$ cat config.mk
export PLATFORM = asap7
export DESIGN_NAME = alu_frame_controller
export DESIGN_NICKNAME = d
export VERILOG_FILES = /design/src/rtl/alu_frame_controller.sv
export SDC_FILE = /design/constraint.sdc
export NUM_CORES = 1
export LEC_CHECK = 0
export BUFFER_PORTS_ARGS = -buffer_cell BUFx2_ASAP7_75t_R
export CAP_MARGIN = 0
export CORE_ASPECT_RATIO = 0.8
export CORE_MARGIN = 1
export CORE_UTILIZATION = 30
export CORNER = TC
export CTS_CLUSTER_DIAMETER = 25
export DETAILED_ROUTE_END_ITERATION = 12
export SYNTH_ARGS = -nofsm -noshare
export SYNTH_HDL_FRONTEND = slang
export SYNTH_SLANG_ARGS = --single-unit
export TNS_END_PERCENT = 100
$ cat constraint.sdc
# times in ps, capacitances in fF
create_clock -name CLK -period 460 [get_ports CLK]
set_clock_uncertainty 15 [all_clocks]
set_input_delay 69 -clock CLK [delete_from_list [all_inputs] [get_ports CLK]]
set_output_delay 69 -clock CLK [all_outputs]
set_load 2 [all_outputs]
$ cat src/rtl/alu_frame_controller.sv
// ============================================================================
// Module   : alu_frame_controller
// Brief    : Byte-stream command framer that drives the registered 16-bit ALU
//            and returns its result on a valid/ready response port.
// Revision : 1.0 - initial release
// ============================================================================
`default_nettype none

module alu_frame_controller #(
  parameter logic [3:0] SYNC_NIBBLE = 4'hA,
  parameter int         ALU_LAT     = 1,
  parameter int         ERR_CNT_W   = 8
) (
  input  logic                 CLK,
  input  logic                 RST,
  input  logic [7:0]           in_data,
  input  logic                 in_valid,
  output logic                 in_ready,
  output logic [15:0]          ALU_A,
  output logic [15:0]          ALU_B,
  output logic [3:0]           ALU_FUN_O,
  input  logic [15:0]          ALU_OUT_I,
  input  logic [3:0]           ALU_FLAGS_I,
  output logic [15:0]          res_data,
  output logic [3:0]           res_flags,
  output logic                 res_err,
  output logic                 res_valid,
  input  logic                 res_ready,
  output logic                 busy,
  output logic [ERR_CNT_W-1:0] frame_err_cnt
);

  localparam int              c_CNT_W   = 3;
  localparam logic [c_CNT_W-1:0] c_LAT_CNT = c_CNT_W'(ALU_LAT);
  localparam logic [3:0]      c_FUN_DIV = 4'b0011;
  localparam logic [3:0]      c_FUN_NOP = 4'b1111;

  typedef enum logic [2:0] {
    IDLE   = 3'd0,
    GET_A0 = 3'd1,
    GET_A1 = 3'd2,
    GET_B0 = 3'd3,
    GET_B1 = 3'd4,
    EXEC   = 3'd5,
    CAPT   = 3'd6,
    RESP   = 3'd7
  } state_t;

  state_t                 r_state;
  state_t                 w_next;
  logic [15:0]            r_a;
  logic [15:0]            r_b;
  logic [3:0]             r_fun;
  logic [c_CNT_W-1:0]     r_wait;
  logic [15:0]            r_res_data;
  logic [3:0]             r_res_flags;
  logic                   r_res_err;
  logic                   r_res_valid;
  logic [ERR_CNT_W-1:0]   r_err_cnt;
  logic                   w_xfer;
  logic                   w_sync_ok;
  logic                   w_div0;
  logic                   w_in_ready;

  assign w_xfer    = in_valid && w_in_ready;
  assign w_sync_ok = (in_data[7:4] == SYNC_NIBBLE);
  // B is only complete at the B_hi accept edge, so test the incoming byte directly
  assign w_div0    = (r_fun == c_FUN_DIV) && ({in_data, r_b[7:0]} == 16'h0000);

  always_ff @(posedge CLK) begin
    if (!RST) r_state <= IDLE;
    else      r_state <= w_next;
  end

  always_comb begin
    w_next     = r_state;
    w_in_ready = 1'b0;
    case (r_state)
      IDLE: begin
        w_in_ready = 1'b1;
        if (w_xfer && w_sync_ok) w_next = GET_A0;
      end
      GET_A0: begin
        w_in_ready = 1'b1;
        if (w_xfer) w_next = GET_A1;
      end
      GET_A1: begin
        w_in_ready = 1'b1;
        if (w_xfer) w_next = GET_B0;
      end
      GET_B0: begin
        w_in_ready = 1'b1;
        if (w_xfer) w_next = GET_B1;
      end
      GET_B1: begin
        w_in_ready = 1'b1;
        if (w_xfer) w_next = w_div0 ? RESP : EXEC;
      end
      // Counting 0..ALU_LAT places the CAPT sample ALU_LAT+2 edges after B_hi
      EXEC:    if (r_wait == c_LAT_CNT) w_next = CAPT;
      CAPT:    w_next = RESP;
      RESP:    if (res_ready) w_next = IDLE;
      default: w_next = IDLE;
    endcase
  end

  always_ff @(posedge CLK) begin
    if (!RST) begin
      r_a         <= '0;
      r_b         <= '0;
      r_fun       <= '0;
      r_wait      <= '0;
      r_res_data  <= '0;
      r_res_flags <= '0;
      r_res_err   <= 1'b0;
      r_res_valid <= 1'b0;
      r_err_cnt   <= '0;
    end else begin
      case (r_state)
        IDLE: begin
          if (w_xfer) begin
            if (w_sync_ok)       r_fun     <= in_data[3:0];
            else if (!(&r_err_cnt)) r_err_cnt <= r_err_cnt + 1'b1;
          end
        end
        GET_A0: if (w_xfer) r_a[7:0]  <= in_data;
        GET_A1: if (w_xfer) r_a[15:8] <= in_data;
        GET_B0: if (w_xfer) r_b[7:0]  <= in_data;
        GET_B1: begin
          if (w_xfer) begin
            r_b[15:8] <= in_data;
            r_wait    <= '0;
            if (w_div0) begin
              r_res_data  <= 16'hFFFF;
              r_res_flags <= 4'b1000;
              r_res_err   <= 1'b1;
              r_res_valid <= 1'b1;
            end
          end
        end
        EXEC: r_wait <= r_wait + 1'b1;
        CAPT: begin
          r_res_data  <= ALU_OUT_I;
          r_res_flags <= ALU_FLAGS_I;
          r_res_err   <= (r_fun == c_FUN_NOP);
          r_res_valid <= 1'b1;
        end
        RESP: if (res_ready) r_res_valid <= 1'b0;
        default: ;
      endcase
    end
  end

  assign in_ready      = w_in_ready;
  assign busy          = (r_state != IDLE);
  assign ALU_A         = r_a;
  assign ALU_B         = r_b;
  assign ALU_FUN_O     = r_fun;
  assign res_data      = r_res_data;
  assign res_flags     = r_res_flags;
  assign res_err       = r_res_err;
  assign res_valid     = r_res_valid;
  assign frame_err_cnt = r_err_cnt;

endmodule

`default_nettype wire

==> results.py, run 1 <==
metrics = {
    "power": {
        "p_int_uw": 270,
        "seqPwrFrac_pct": 53.1,
        "p_sw_uw": 85.0,
        "power.leakage_uw": 0.0576,
        "combPwrFrac_pct": 5.7,
        "ir_worst_vdd_v": 0.00231,
        "clkPwrFrac_pct": 41.2,
        "swShare_pct": 24.0,
        "power_density_nw_per_um2": 6130,
    },
    "sta": {
        "rsz0062_at_grt": "no",
        "period_needed_ps": 353,
        "setup_viol": 0,
        "drv_slew": 0,
        "finalSetupTns_ps": 0,
        "finalHoldViolCount": 0,
        "whs_ps": 12.2,
        "finalCritPeriodShare_pct": 76.8,
        "worstMarginPinSlew_ps": 139,
        "maxSlewHeadroom_pct": 56.6,
        "fmax_mhz": 2830,
    },
    "synth": {
        "postSynthCellCount": 378,
        "netlist_area_um2": 48.5,
        "ys_seq_elements": 72,
        "seq_area_frac_synth_pct": 43.3,
        "synth_cell_types": 27,
        "postSynthAreaPerCell_um2": 0.128,
        "syn-num-nets": 410,
        "ys_warn_count": 1,
    },
    "clock_tree": {
        "h-tree-depth": 3,
        "path_clk_slew_ps": 24,
        "cts-resized-gates": 0,
        "hold_buffers": 0,
        "cts_tree": "built",
        "clockBufferDepth": 2,
        "cts_sinks": 72,
        "clockRootBuffer": "BUFx4",
        "cts_buffers": 9,
        "cts_setup_buffers": 0,
        "clock_latency_ps": 64,
    },
    "global_routing": {
        "grt_first_pass_wirelength_um": 1700,
        "overflow": 0,
        "grt_pass1_vias": 3359,
        "grt_max_degree": 45,
        "grt_use_total_pct": 6.18,
    },
    "drt": {
        "vias_per_cell": 6.53,
        "drt_iter0_drc": 129,
        "antenna_left": 0,
        "dr.pass1.iters": 4,
        "drcViolationCount": 0,
        "wl_per_cell_um": 1.96,
        "vias": 3597,
        "drt-total-wl_um": 1080,
    },
    "die": {
        "core_um2": 157,
        "ioPinCount": 100,
        "dieArea_um2": 217,
        "initial_core_util_pct": 30.9,
        "rows": 41,
        "die_h_um": 13.4,
        "chipWidth_um": 16.2,
    },
    "worst_setup_path": {
        "crit_buf_inv": 2,
        "cp_top_family": "simple AND/OR/NAND/NOR gates",
        "crit_slowest_cell": "DFFHQNx1",
        "cp.arrival_ps": 390,
        "criticalPathCategory": "reg2reg",
        "crit_path_end_kind": "flip-flop",
        "crit_fanout": 21,
        "cp_cell_sequence": "INVx1 -> OR3x1 -> OR5x1 -> BUFx3 -> NAND3x1 -> OA211x2",
        "max_stage_delay_ps": 92,
        "start_kind": "flip-flop",
        "worstPathRequired_ps": 497,
    },
    "worst_hold_path": {
        "min_path_type": "in2reg",
    },
    "placement": {
        "io_buffers": 99,
        "place_hpwl_um": 782,
        "gp_congestion": 0.543,
    },
    "layout": {
        "nNetsFinal": 496,
        "drive_gt1_share_pct": 41.4,
        "final_core_util_pct": 37.0,
        "diodes": 0,
        "area_growth_pct": 19.5,
    },
    "outcome": {
        "outcome": "completed",
    },
    "job": {
        "maxCapViolations": 0,
    },
}
==> sequential cells by signal, summed over array words and instances (netlist names) <==
name	count
ALU_A	16
res_valid	1
ALU_B	16
r_wait	3
ALU_FUN_O	4
r_state	3
res_flags	4
res_data	16
res_err	1
frame_err_cnt	8
==> cell families (layout without fill, tap and decap cells) <==
family / Yosys count / count (layout) / synth area share, %
and+or+nand+nor: 119 / 119 / 24.7
buffers and inverters: 104 / 195 / 12.2
AOI/OAI and AO/OA: 81 / 81 / 19.1
DFF: 72 / 72 / 43.3
xor gates and xnor gates: 2 / 2 / 0.662
==> path summary, 6_finish.rpt <==
kind / slack (ps) / cells after the start / startpoint / endpoint
worst max register to register: 107 / 6 / r_state[1] / res_data[14]
worst min register to register: 56 / 2 / r_wait[0] / r_wait[2]
worst min-delay path: 12 / 2 / ALU_FLAGS_I[1] / res_flags[1]
worst max-delay path: 107 / 6 / r_state[1] / res_data[14]
==> cell usage in the layout (no fill, tap or decap), drive strengths merged <==
master  count
OR2         3
AOI211      1
AND2        3
NOR2        4
AO32        4
AND3       12
NAND3      17
AOI21       3
OAI21       5
OR5         3
OR4        12
OA21        8
BUF       115
XNOR2       2
INV        80
OR3        12
DFFHQN     72
OA211      56
AND4        3
NAND2      50
AO21        4
==> layout make-up <==
type	count	area, um^2
Sequential cell	72	21.0
Timing Repair Buffer	103	7.57
Clock buffer	12	1.68
Clock inverter	4	0.379
Inverter	76	3.35
Multi-Input combinational cell	202	21.6
Tap cell	82	2.39
Fill cell	761	98.7
==> Yosys cell counts <==
cell type | instances | area (um^2)
AND2x2 | 3 | 0.262
AND3x1 | 12 | 1.05
AND4x1 | 3 | 0.306
AO21x1 | 4 | 0.350
AO32x1 | 4 | 0.467
AOI211x1 | 1 | 0.175
AOI21x1 | 3 | 0.350
BUFx12f | 2 | 0.525
BUFx2 | 23 | 1.68
BUFx3 | 1 | 0.0875
BUFx5 | 1 | 0.117
BUFx6f | 1 | 0.146
DFFHQNx1 | 72 | 21.0
INVx1 | 74 | 3.24
INVx2 | 2 | 0.117
NAND2x1 | 50 | 4.37
NAND3x1 | 17 | 2.73
NOR2x1 | 4 | 0.350
OA211x2 | 56 | 6.53
OA21x2 | 8 | 0.816
OAI21x1 | 5 | 0.583
OR2x2 | 3 | 0.262
OR3x1 | 12 | 1.05
OR4x1 | 11 | 1.12
OR4x2 | 1 | 0.117
OR5x1 | 3 | 0.350
XNOR2x2 | 2 | 0.321
==> stage by stage <==
step | instances | setup slack, ps | power [uW] | cell area [um^2]
5_1_grt | 551 | 92.2 | 366 | 57.9
3_3_place_gp | 535 | 95.8 | 217 | 55.9
4_1_cts | 551 | 112 | 358 | 57.9
3_5_place_dp | 535 | 93.1 | 217 | 55.9
6_report | 551 | 107 | 355 | 57.9
2_1_floorplan | 378 | 150 | 208 | 48.5
==> layer usage <==
metal,routed length (um),GRT usage (%),share of wire (%)
M6,0,0,0
M5,41,1.84,3.8
M3,420,9.59,39
M7,0,0,0
M4,145,3.80,13
M2,470,15.6,44
==> power groups by stage <==
stage	sequential, uW	clock [uW]	combinational, uW
after floorplan	196	0	11.9
after detailed placement	196	0	20.3
after global routing	188	156	21.4
final	188	146	20.2
after CTS	188	149	20.4
after global placement	196	0	20.2
Note: power is estimated with default switching activity, not from simulation.
==> run 2, diff against run 1 <==
Clock period 460 ps to 340 ps, I/O delays scaled along.
==> run 2 against run 1 <==
- sequential share of layout area down 1.3 points
- highest routed layer unchanged
- combinational power up 63%
- flip-flop and latch count unchanged
- die area unchanged
- global-route usage about the same
- utilization up 1.4 points
- clock-buffer cell count up 3
- critical path depth down 2
- critical path type is now reg2out
- cell area up 3.7%
==> results.py, run 2 (synthesis gave the netlist of run 1 again) <==
metrics = {
    "outcome": {
        "outcome": "completed",
    },
    "worst_hold_path": {
        "hold_path_depth": 2,
        "holdPathEnd": "ALU_A[12]",
        "min_path_type": "in2reg",
        "hold_start": "in_data[4]",
    },
    "worst_setup_path": {
        "crit_slowest_cell": "DFFHQNx1",
        "worstPathRequired_ps": 274,
        "crit_buf_inv": 2,
        "cp_cell_sequence": "BUFx3 -> AND2x2 -> NAND2x1 -> BUFx2",
        "r2r_setup_slack_ps": 25,
        "reg2reg_from": "ALU_FUN_O[2]",
        "criticalPathCategory": "reg2out",
        "cp_top_family": "flip-flops",
        "rr_worst_depth": 6,
        "crit_path_end_kind": "primary output",
        "r2r-end": "res_data[13]",
        "start_kind": "flip-flop",
        "crit_fanout": 10,
        "cp.arrival_ps": 252,
        "max_stage_delay_ps": 72,
    },
    "clock_tree": {
        "cts_sinks": 72,
        "clockBufferDepth": 2,
        "h-tree-depth": 3,
        "clockRootBuffer": "BUFx4",
        "path_clk_slew_ps": 22,
        "cts_tree": "built",
        "cts_setup_buffers": 0,
        "cts_buffers": 9,
        "clock_latency_ps": 63,
    },
    "sta": {
        "finalHoldViolCount": 0,
        "worstMarginPinSlew_ps": 136,
        "maxSlewHeadroom_pct": 57.6,
        "fmax_mhz": 3140,
        "worst_slack_ps": 21.9,
        "finalCritPeriodShare_pct": 93.6,
        "period_needed_ps": 318,
        "rsz0062_at_grt": "no",
        "finalSetupTns_ps": 0,
        "drv_slew": 0,
        "setup_viol": 0,
    },
    "die": {
        "rows": 41,
        "chipWidth_um": 16.2,
        "initial_core_util_pct": 30.9,
        "die_h_um": 13.4,
        "dieArea_um2": 217,
        "ioPinCount": 100,
        "core_um2": 157,
    },
    "placement": {
        "gp_congestion": 0.544,
        "place_hpwl_um": 807,
        "io_buffers": 99,
        "dpl.cell_count": 540,
        "dpl_worst_slack_ps": 14.6,
        "dpl-instance-area_um2": 56.5,
    },
    "global_routing": {
        "grt_pass1_vias": 3358,
        "grt_use_total_pct": 6.14,
        "grt_first_pass_wirelength_um": 1690,
        "grt_max_degree": 44,
        "overflow": 0,
    },
    "power": {
        "finalPower_uw": 488,
        "ir_worst_vdd_v": 0.00293,
        "clkPwrFrac_pct": 41.1,
        "seqPwrFrac_pct": 52.2,
        "combPwrFrac_pct": 6.7,
        "p_int_uw": 383,
        "power_density_nw_per_um2": 8130,
        "power.leakage_uw": 0.0606,
        "swShare_pct": 21.6,
        "p_sw_uw": 106,
    },
    "drt": {
        "wl_m2_um": 473,
        "drt_iter0_drc": 82,
        "vias": 3754,
        "antenna_left": 0,
        "top_layer_used": "M5",
        "vias_per_cell": 6.53,
        "drt-total-wl_um": 1110,
        "wl_m3_um": 461,
        "wl_per_cell_um": 1.93,
        "route.m4.wl_um": 137,
        "drcViolationCount": 0,
        "dr.pass1.iters": 4,
    },
    "layout": {
        "fillers": 761,
        "area_growth_pct": 23.9,
        "diodes": 0,
        "regArea_um2": 21.0,
        "nNetsFinal": 521,
        "final_cells": 575,
        "drive_gt1_share_pct": 44.2,
        "fin_area_um2": 60.1,
        "multi_input_area_um2": 21.6,
        "mostFrequentLayoutCell": "BUFx2",
        "final_cell_mix": "BUFx2 (120), INVx1 (74), DFFHQNx1 (72)",
    },
    "job": {
        "maxCapViolations": 0,
    },
}
[run 2: layer usage]
layer / global-route usage, % / vias up
M3: 10.0 / 227
M4: 3.69 / 42
M7: 0 / -
M1: - / 1480
M2: 15.3 / 2005
M5: 1.52 / 0
M6: 0 / 0
[run 2: worst max-delay path by stage]
stage                            start  cells after the start  slack [ps]      endpoint
final                       r_state[0]                      4          22          busy
after global routing        r_state[0]                      4          11          busy
after CTS                   r_state[0]                      4          20          busy
after detailed placement    in_data[3]                      7          15  res_data[11]
after global placement      in_data[0]                      7          19  res_data[14]
after floorplan           ALU_FUN_O[2]                      7          46   res_data[1]
[run 2: power by group through the flow]
| stage | combinational (uW) | clock, uW | sequential (uW) |
|---|---|---|---|
| after detailed placement | 28.9 | 0 | 265 |
| final | 32.9 | 201 | 255 |
| after global routing | 34.7 | 212 | 255 |
| after global placement | 28.9 | 0 | 265 |
| after floorplan | 16.1 | 0 | 265 |
| after CTS | 29.9 | 205 | 255 |
[run 2: timing repair]
action | CTS | global route
hold buffers | 4 | 16
endpoints found under the setup margin | 0 | 0
resized for setup | 0 | 0
endpoints found under the hold margin | 4 | 16
[run 2: final cells by class]
class / instances / area share [%]
Inverter: 76 / 5.58
Timing Repair Buffer: 128 / 16.1
Sequential cell: 72 / 35.0
Tap cell: 82 / 3.98
Clock buffer: 15 / 3.45
Multi-Input combinational cell: 202 / 35.9
[run 2: per-stage QoR]
| step | utilization [%] | hold WS (ps) |
|---|---|---|
| 2_1_floorplan | - | 46.4 |
| 3_3_place_gp | 36.1 | 55.6 |
| 3_5_place_dp | 36.1 | 58.8 |
| 4_1_cts | 37.6 | 0.728 |
| 5_1_grt | 38.4 | 5.94 |
| 6_report | 38.4 | 10.0 |
==> run 3, diff against run 2 <==
--- a/config.mk
+++ b/config.mk
@@ -7,5 +7,5 @@
 export LEC_CHECK = 0
 export BUFFER_PORTS_ARGS = -buffer_cell BUFx2_ASAP7_75t_R
-export CAP_MARGIN = 0
+export CAP_MARGIN = 20
 export CORE_ASPECT_RATIO = 0.8
 export CORE_MARGIN = 1
==> constraint.sdc (replaced) <==
# times in ps, capacitances in fF
create_clock -name CLK -period 340 [get_ports CLK]
set_clock_uncertainty 15 [all_clocks]
set_input_delay 34 -clock CLK [delete_from_list [all_inputs] [get_ports CLK]]
set_output_delay 34 -clock CLK [all_outputs]
set_load 2 [all_outputs]
==> run 3 against run 2 <==
- clock-buffer cell count decreased by 4
- clock power decreased by 8%
- sequential share of layout area decreased by 0.93 points
- global-route usage increased by 0.11 points
- utilization increased by 1.1 points
- maximum frequency increased by 4.0%
- largest cell class unchanged
- highest routed layer unchanged
==> results.py, run 3 (synthesis gave the netlist of run 1 again) <==
metrics = {
    "worst_setup_path": {
        "start_kind": "flip-flop",
        "worstPathRequired_ps": 378,
        "crit_path_end_kind": "flip-flop",
        "cp.arrival_ps": 344,
        "criticalPathCategory": "reg2reg",
        "crit_fanout": 21,
    },
    "drt": {
        "vias": 3894,
        "antenna_left": 0,
        "drt_iter0_drc": 103,
        "wl_per_cell_um": 1.85,
        "dr.pass1.iters": 4,
        "drt-total-wl_um": 1120,
        "vias_per_cell": 6.46,
        "drcViolationCount": 0,
    },
    "layout": {
        "fillers": 777,
        "regArea_um2": 21.0,
        "drive_gt1_share_pct": 47.2,
        "multi_input_area_um2": 21.6,
        "final_cell_mix": "BUFx2 (148), INVx1 (74), DFFHQNx1 (72)",
        "area_growth_pct": 27.3,
        "nNetsFinal": 548,
        "mostFrequentLayoutCell": "BUFx2",
        "final_core_util_pct": 39.4,
        "diodes": 0,
    },
    "power": {
        "power_density_nw_per_um2": 7720,
        "ir_worst_vdd_v": 0.00294,
        "power.leakage_uw": 0.0618,
        "finalPower_uw": 477,
    },
    "sta": {
        "setup_viol": 0,
        "finalHoldViolCount": 0,
        "period_needed_ps": 306,
        "finalSetupTns_ps": 0,
        "finalCritPeriodShare_pct": 90.0,
        "worst_slack_ps": 34.2,
        "rsz0062_at_grt": "no",
        "worstMarginPinSlew_ps": 139,
        "maxSlewHeadroom_pct": 56.7,
        "fmax_mhz": 3270,
        "drv_slew": 0,
    },
    "clock_tree": {
        "cts_sinks": 72,
        "clockRootBuffer": "BUFx4",
        "h-tree-depth": 3,
        "cts_buffers": 9,
        "cts-resized-gates": 0,
        "path_clk_slew_ps": 27,
        "hold_buffers": 45,
        "clock_latency_ps": 66,
        "cts_setup_buffers": 0,
        "clockBufferDepth": 2,
        "cts_tree": "built",
    },
    "placement": {
        "io_buffers": 99,
        "gp_congestion": 0.539,
        "dpl_worst_slack_ps": 26.0,
        "place_hpwl_um": 798,
    },
    "global_routing": {
        "grt_pass1_vias": 3520,
        "grt_first_pass_wirelength_um": 1740,
        "overflow": 0,
        "grt_max_degree": 41,
        "grt_use_total_pct": 6.25,
    },
    "die": {
        "initial_core_util_pct": 30.9,
        "ioPinCount": 100,
        "rows": 41,
        "chipWidth_um": 16.2,
        "dieArea_um2": 217,
        "die_h_um": 13.4,
        "core_um2": 157,
    },
    "outcome": {
        "outcome": "completed",
    },
    "job": {
        "maxCapViolations": 0,
    },
    "worst_hold_path": {
        "min_path_type": "in2reg",
    },
}
## run 3: changes by cell type in the layout (fill, tap and decap cells not counted), sizes merged
cell	before	now
BUF	143	166
INV	76	81
## run 3: worst max-delay path: stages, from the launching register on
cell and delay, ps:
DFFHQNx1 67, NAND2x1 12, OR5x1 51, OR5x1 54, BUFx6f 34, NAND3x1 25, OA211x2 30
## run 3: per-layer routing
| metal | wire, um | vias to the layer above | global-route usage (%) |
|---|---|---|---|
| M1 | - | 1535 | - |
| M2 | 481 | 2046 | 15.6 |
| M3 | 441 | 267 | 10.1 |
| M4 | 145 | 46 | 3.28 |
| M5 | 46 | 0 | 2.09 |
| M6 | 0 | 0 | 0 |
| M7 | 0 | - | 0 |
## run 3: final timing paths
path,slack (ps),to,start,depth (start not counted)
setup / recovery,34,res_data[14],ALU_B[0],6
hold / removal,7,ALU_B[4],in_data[4],3
setup reg to reg,34,res_data[14],ALU_B[0],6
hold reg to reg,56,r_wait[2],r_wait[0],2
## run 3: cell type report
class	count	area share [%]
multi-input cells	202	34.9
inverters	76	5.43
clock inverters	5	0.732
repair buffers	155	18.7
well taps	82	3.87
flip-flops and latches	72	34.0
clock buffers	11	2.32
## run 3: where the power goes
| part | internal (uW) | switching [uW] | leakage (uW) |
|---|---|---|---|
| registers | 252 | 2.43 | 0.0158 |
| logic | 19.4 | 18.2 | 0.0437 |
| clock network | 87.3 | 97.3 | 0.00240 |
| total | 359 | 118 | 0.0618 |
## run 3: metrics by stage
stage                     hold slack [ps]  cell area, um^2  std cells
after global placement               47.8             56.3        539
after detailed placement             47.4             56.3        539
final                                7.28             61.7        603
after global routing                 4.01             61.7        603
after floorplan                      29.4             48.5        378
after CTS                           0.176             61.5        600
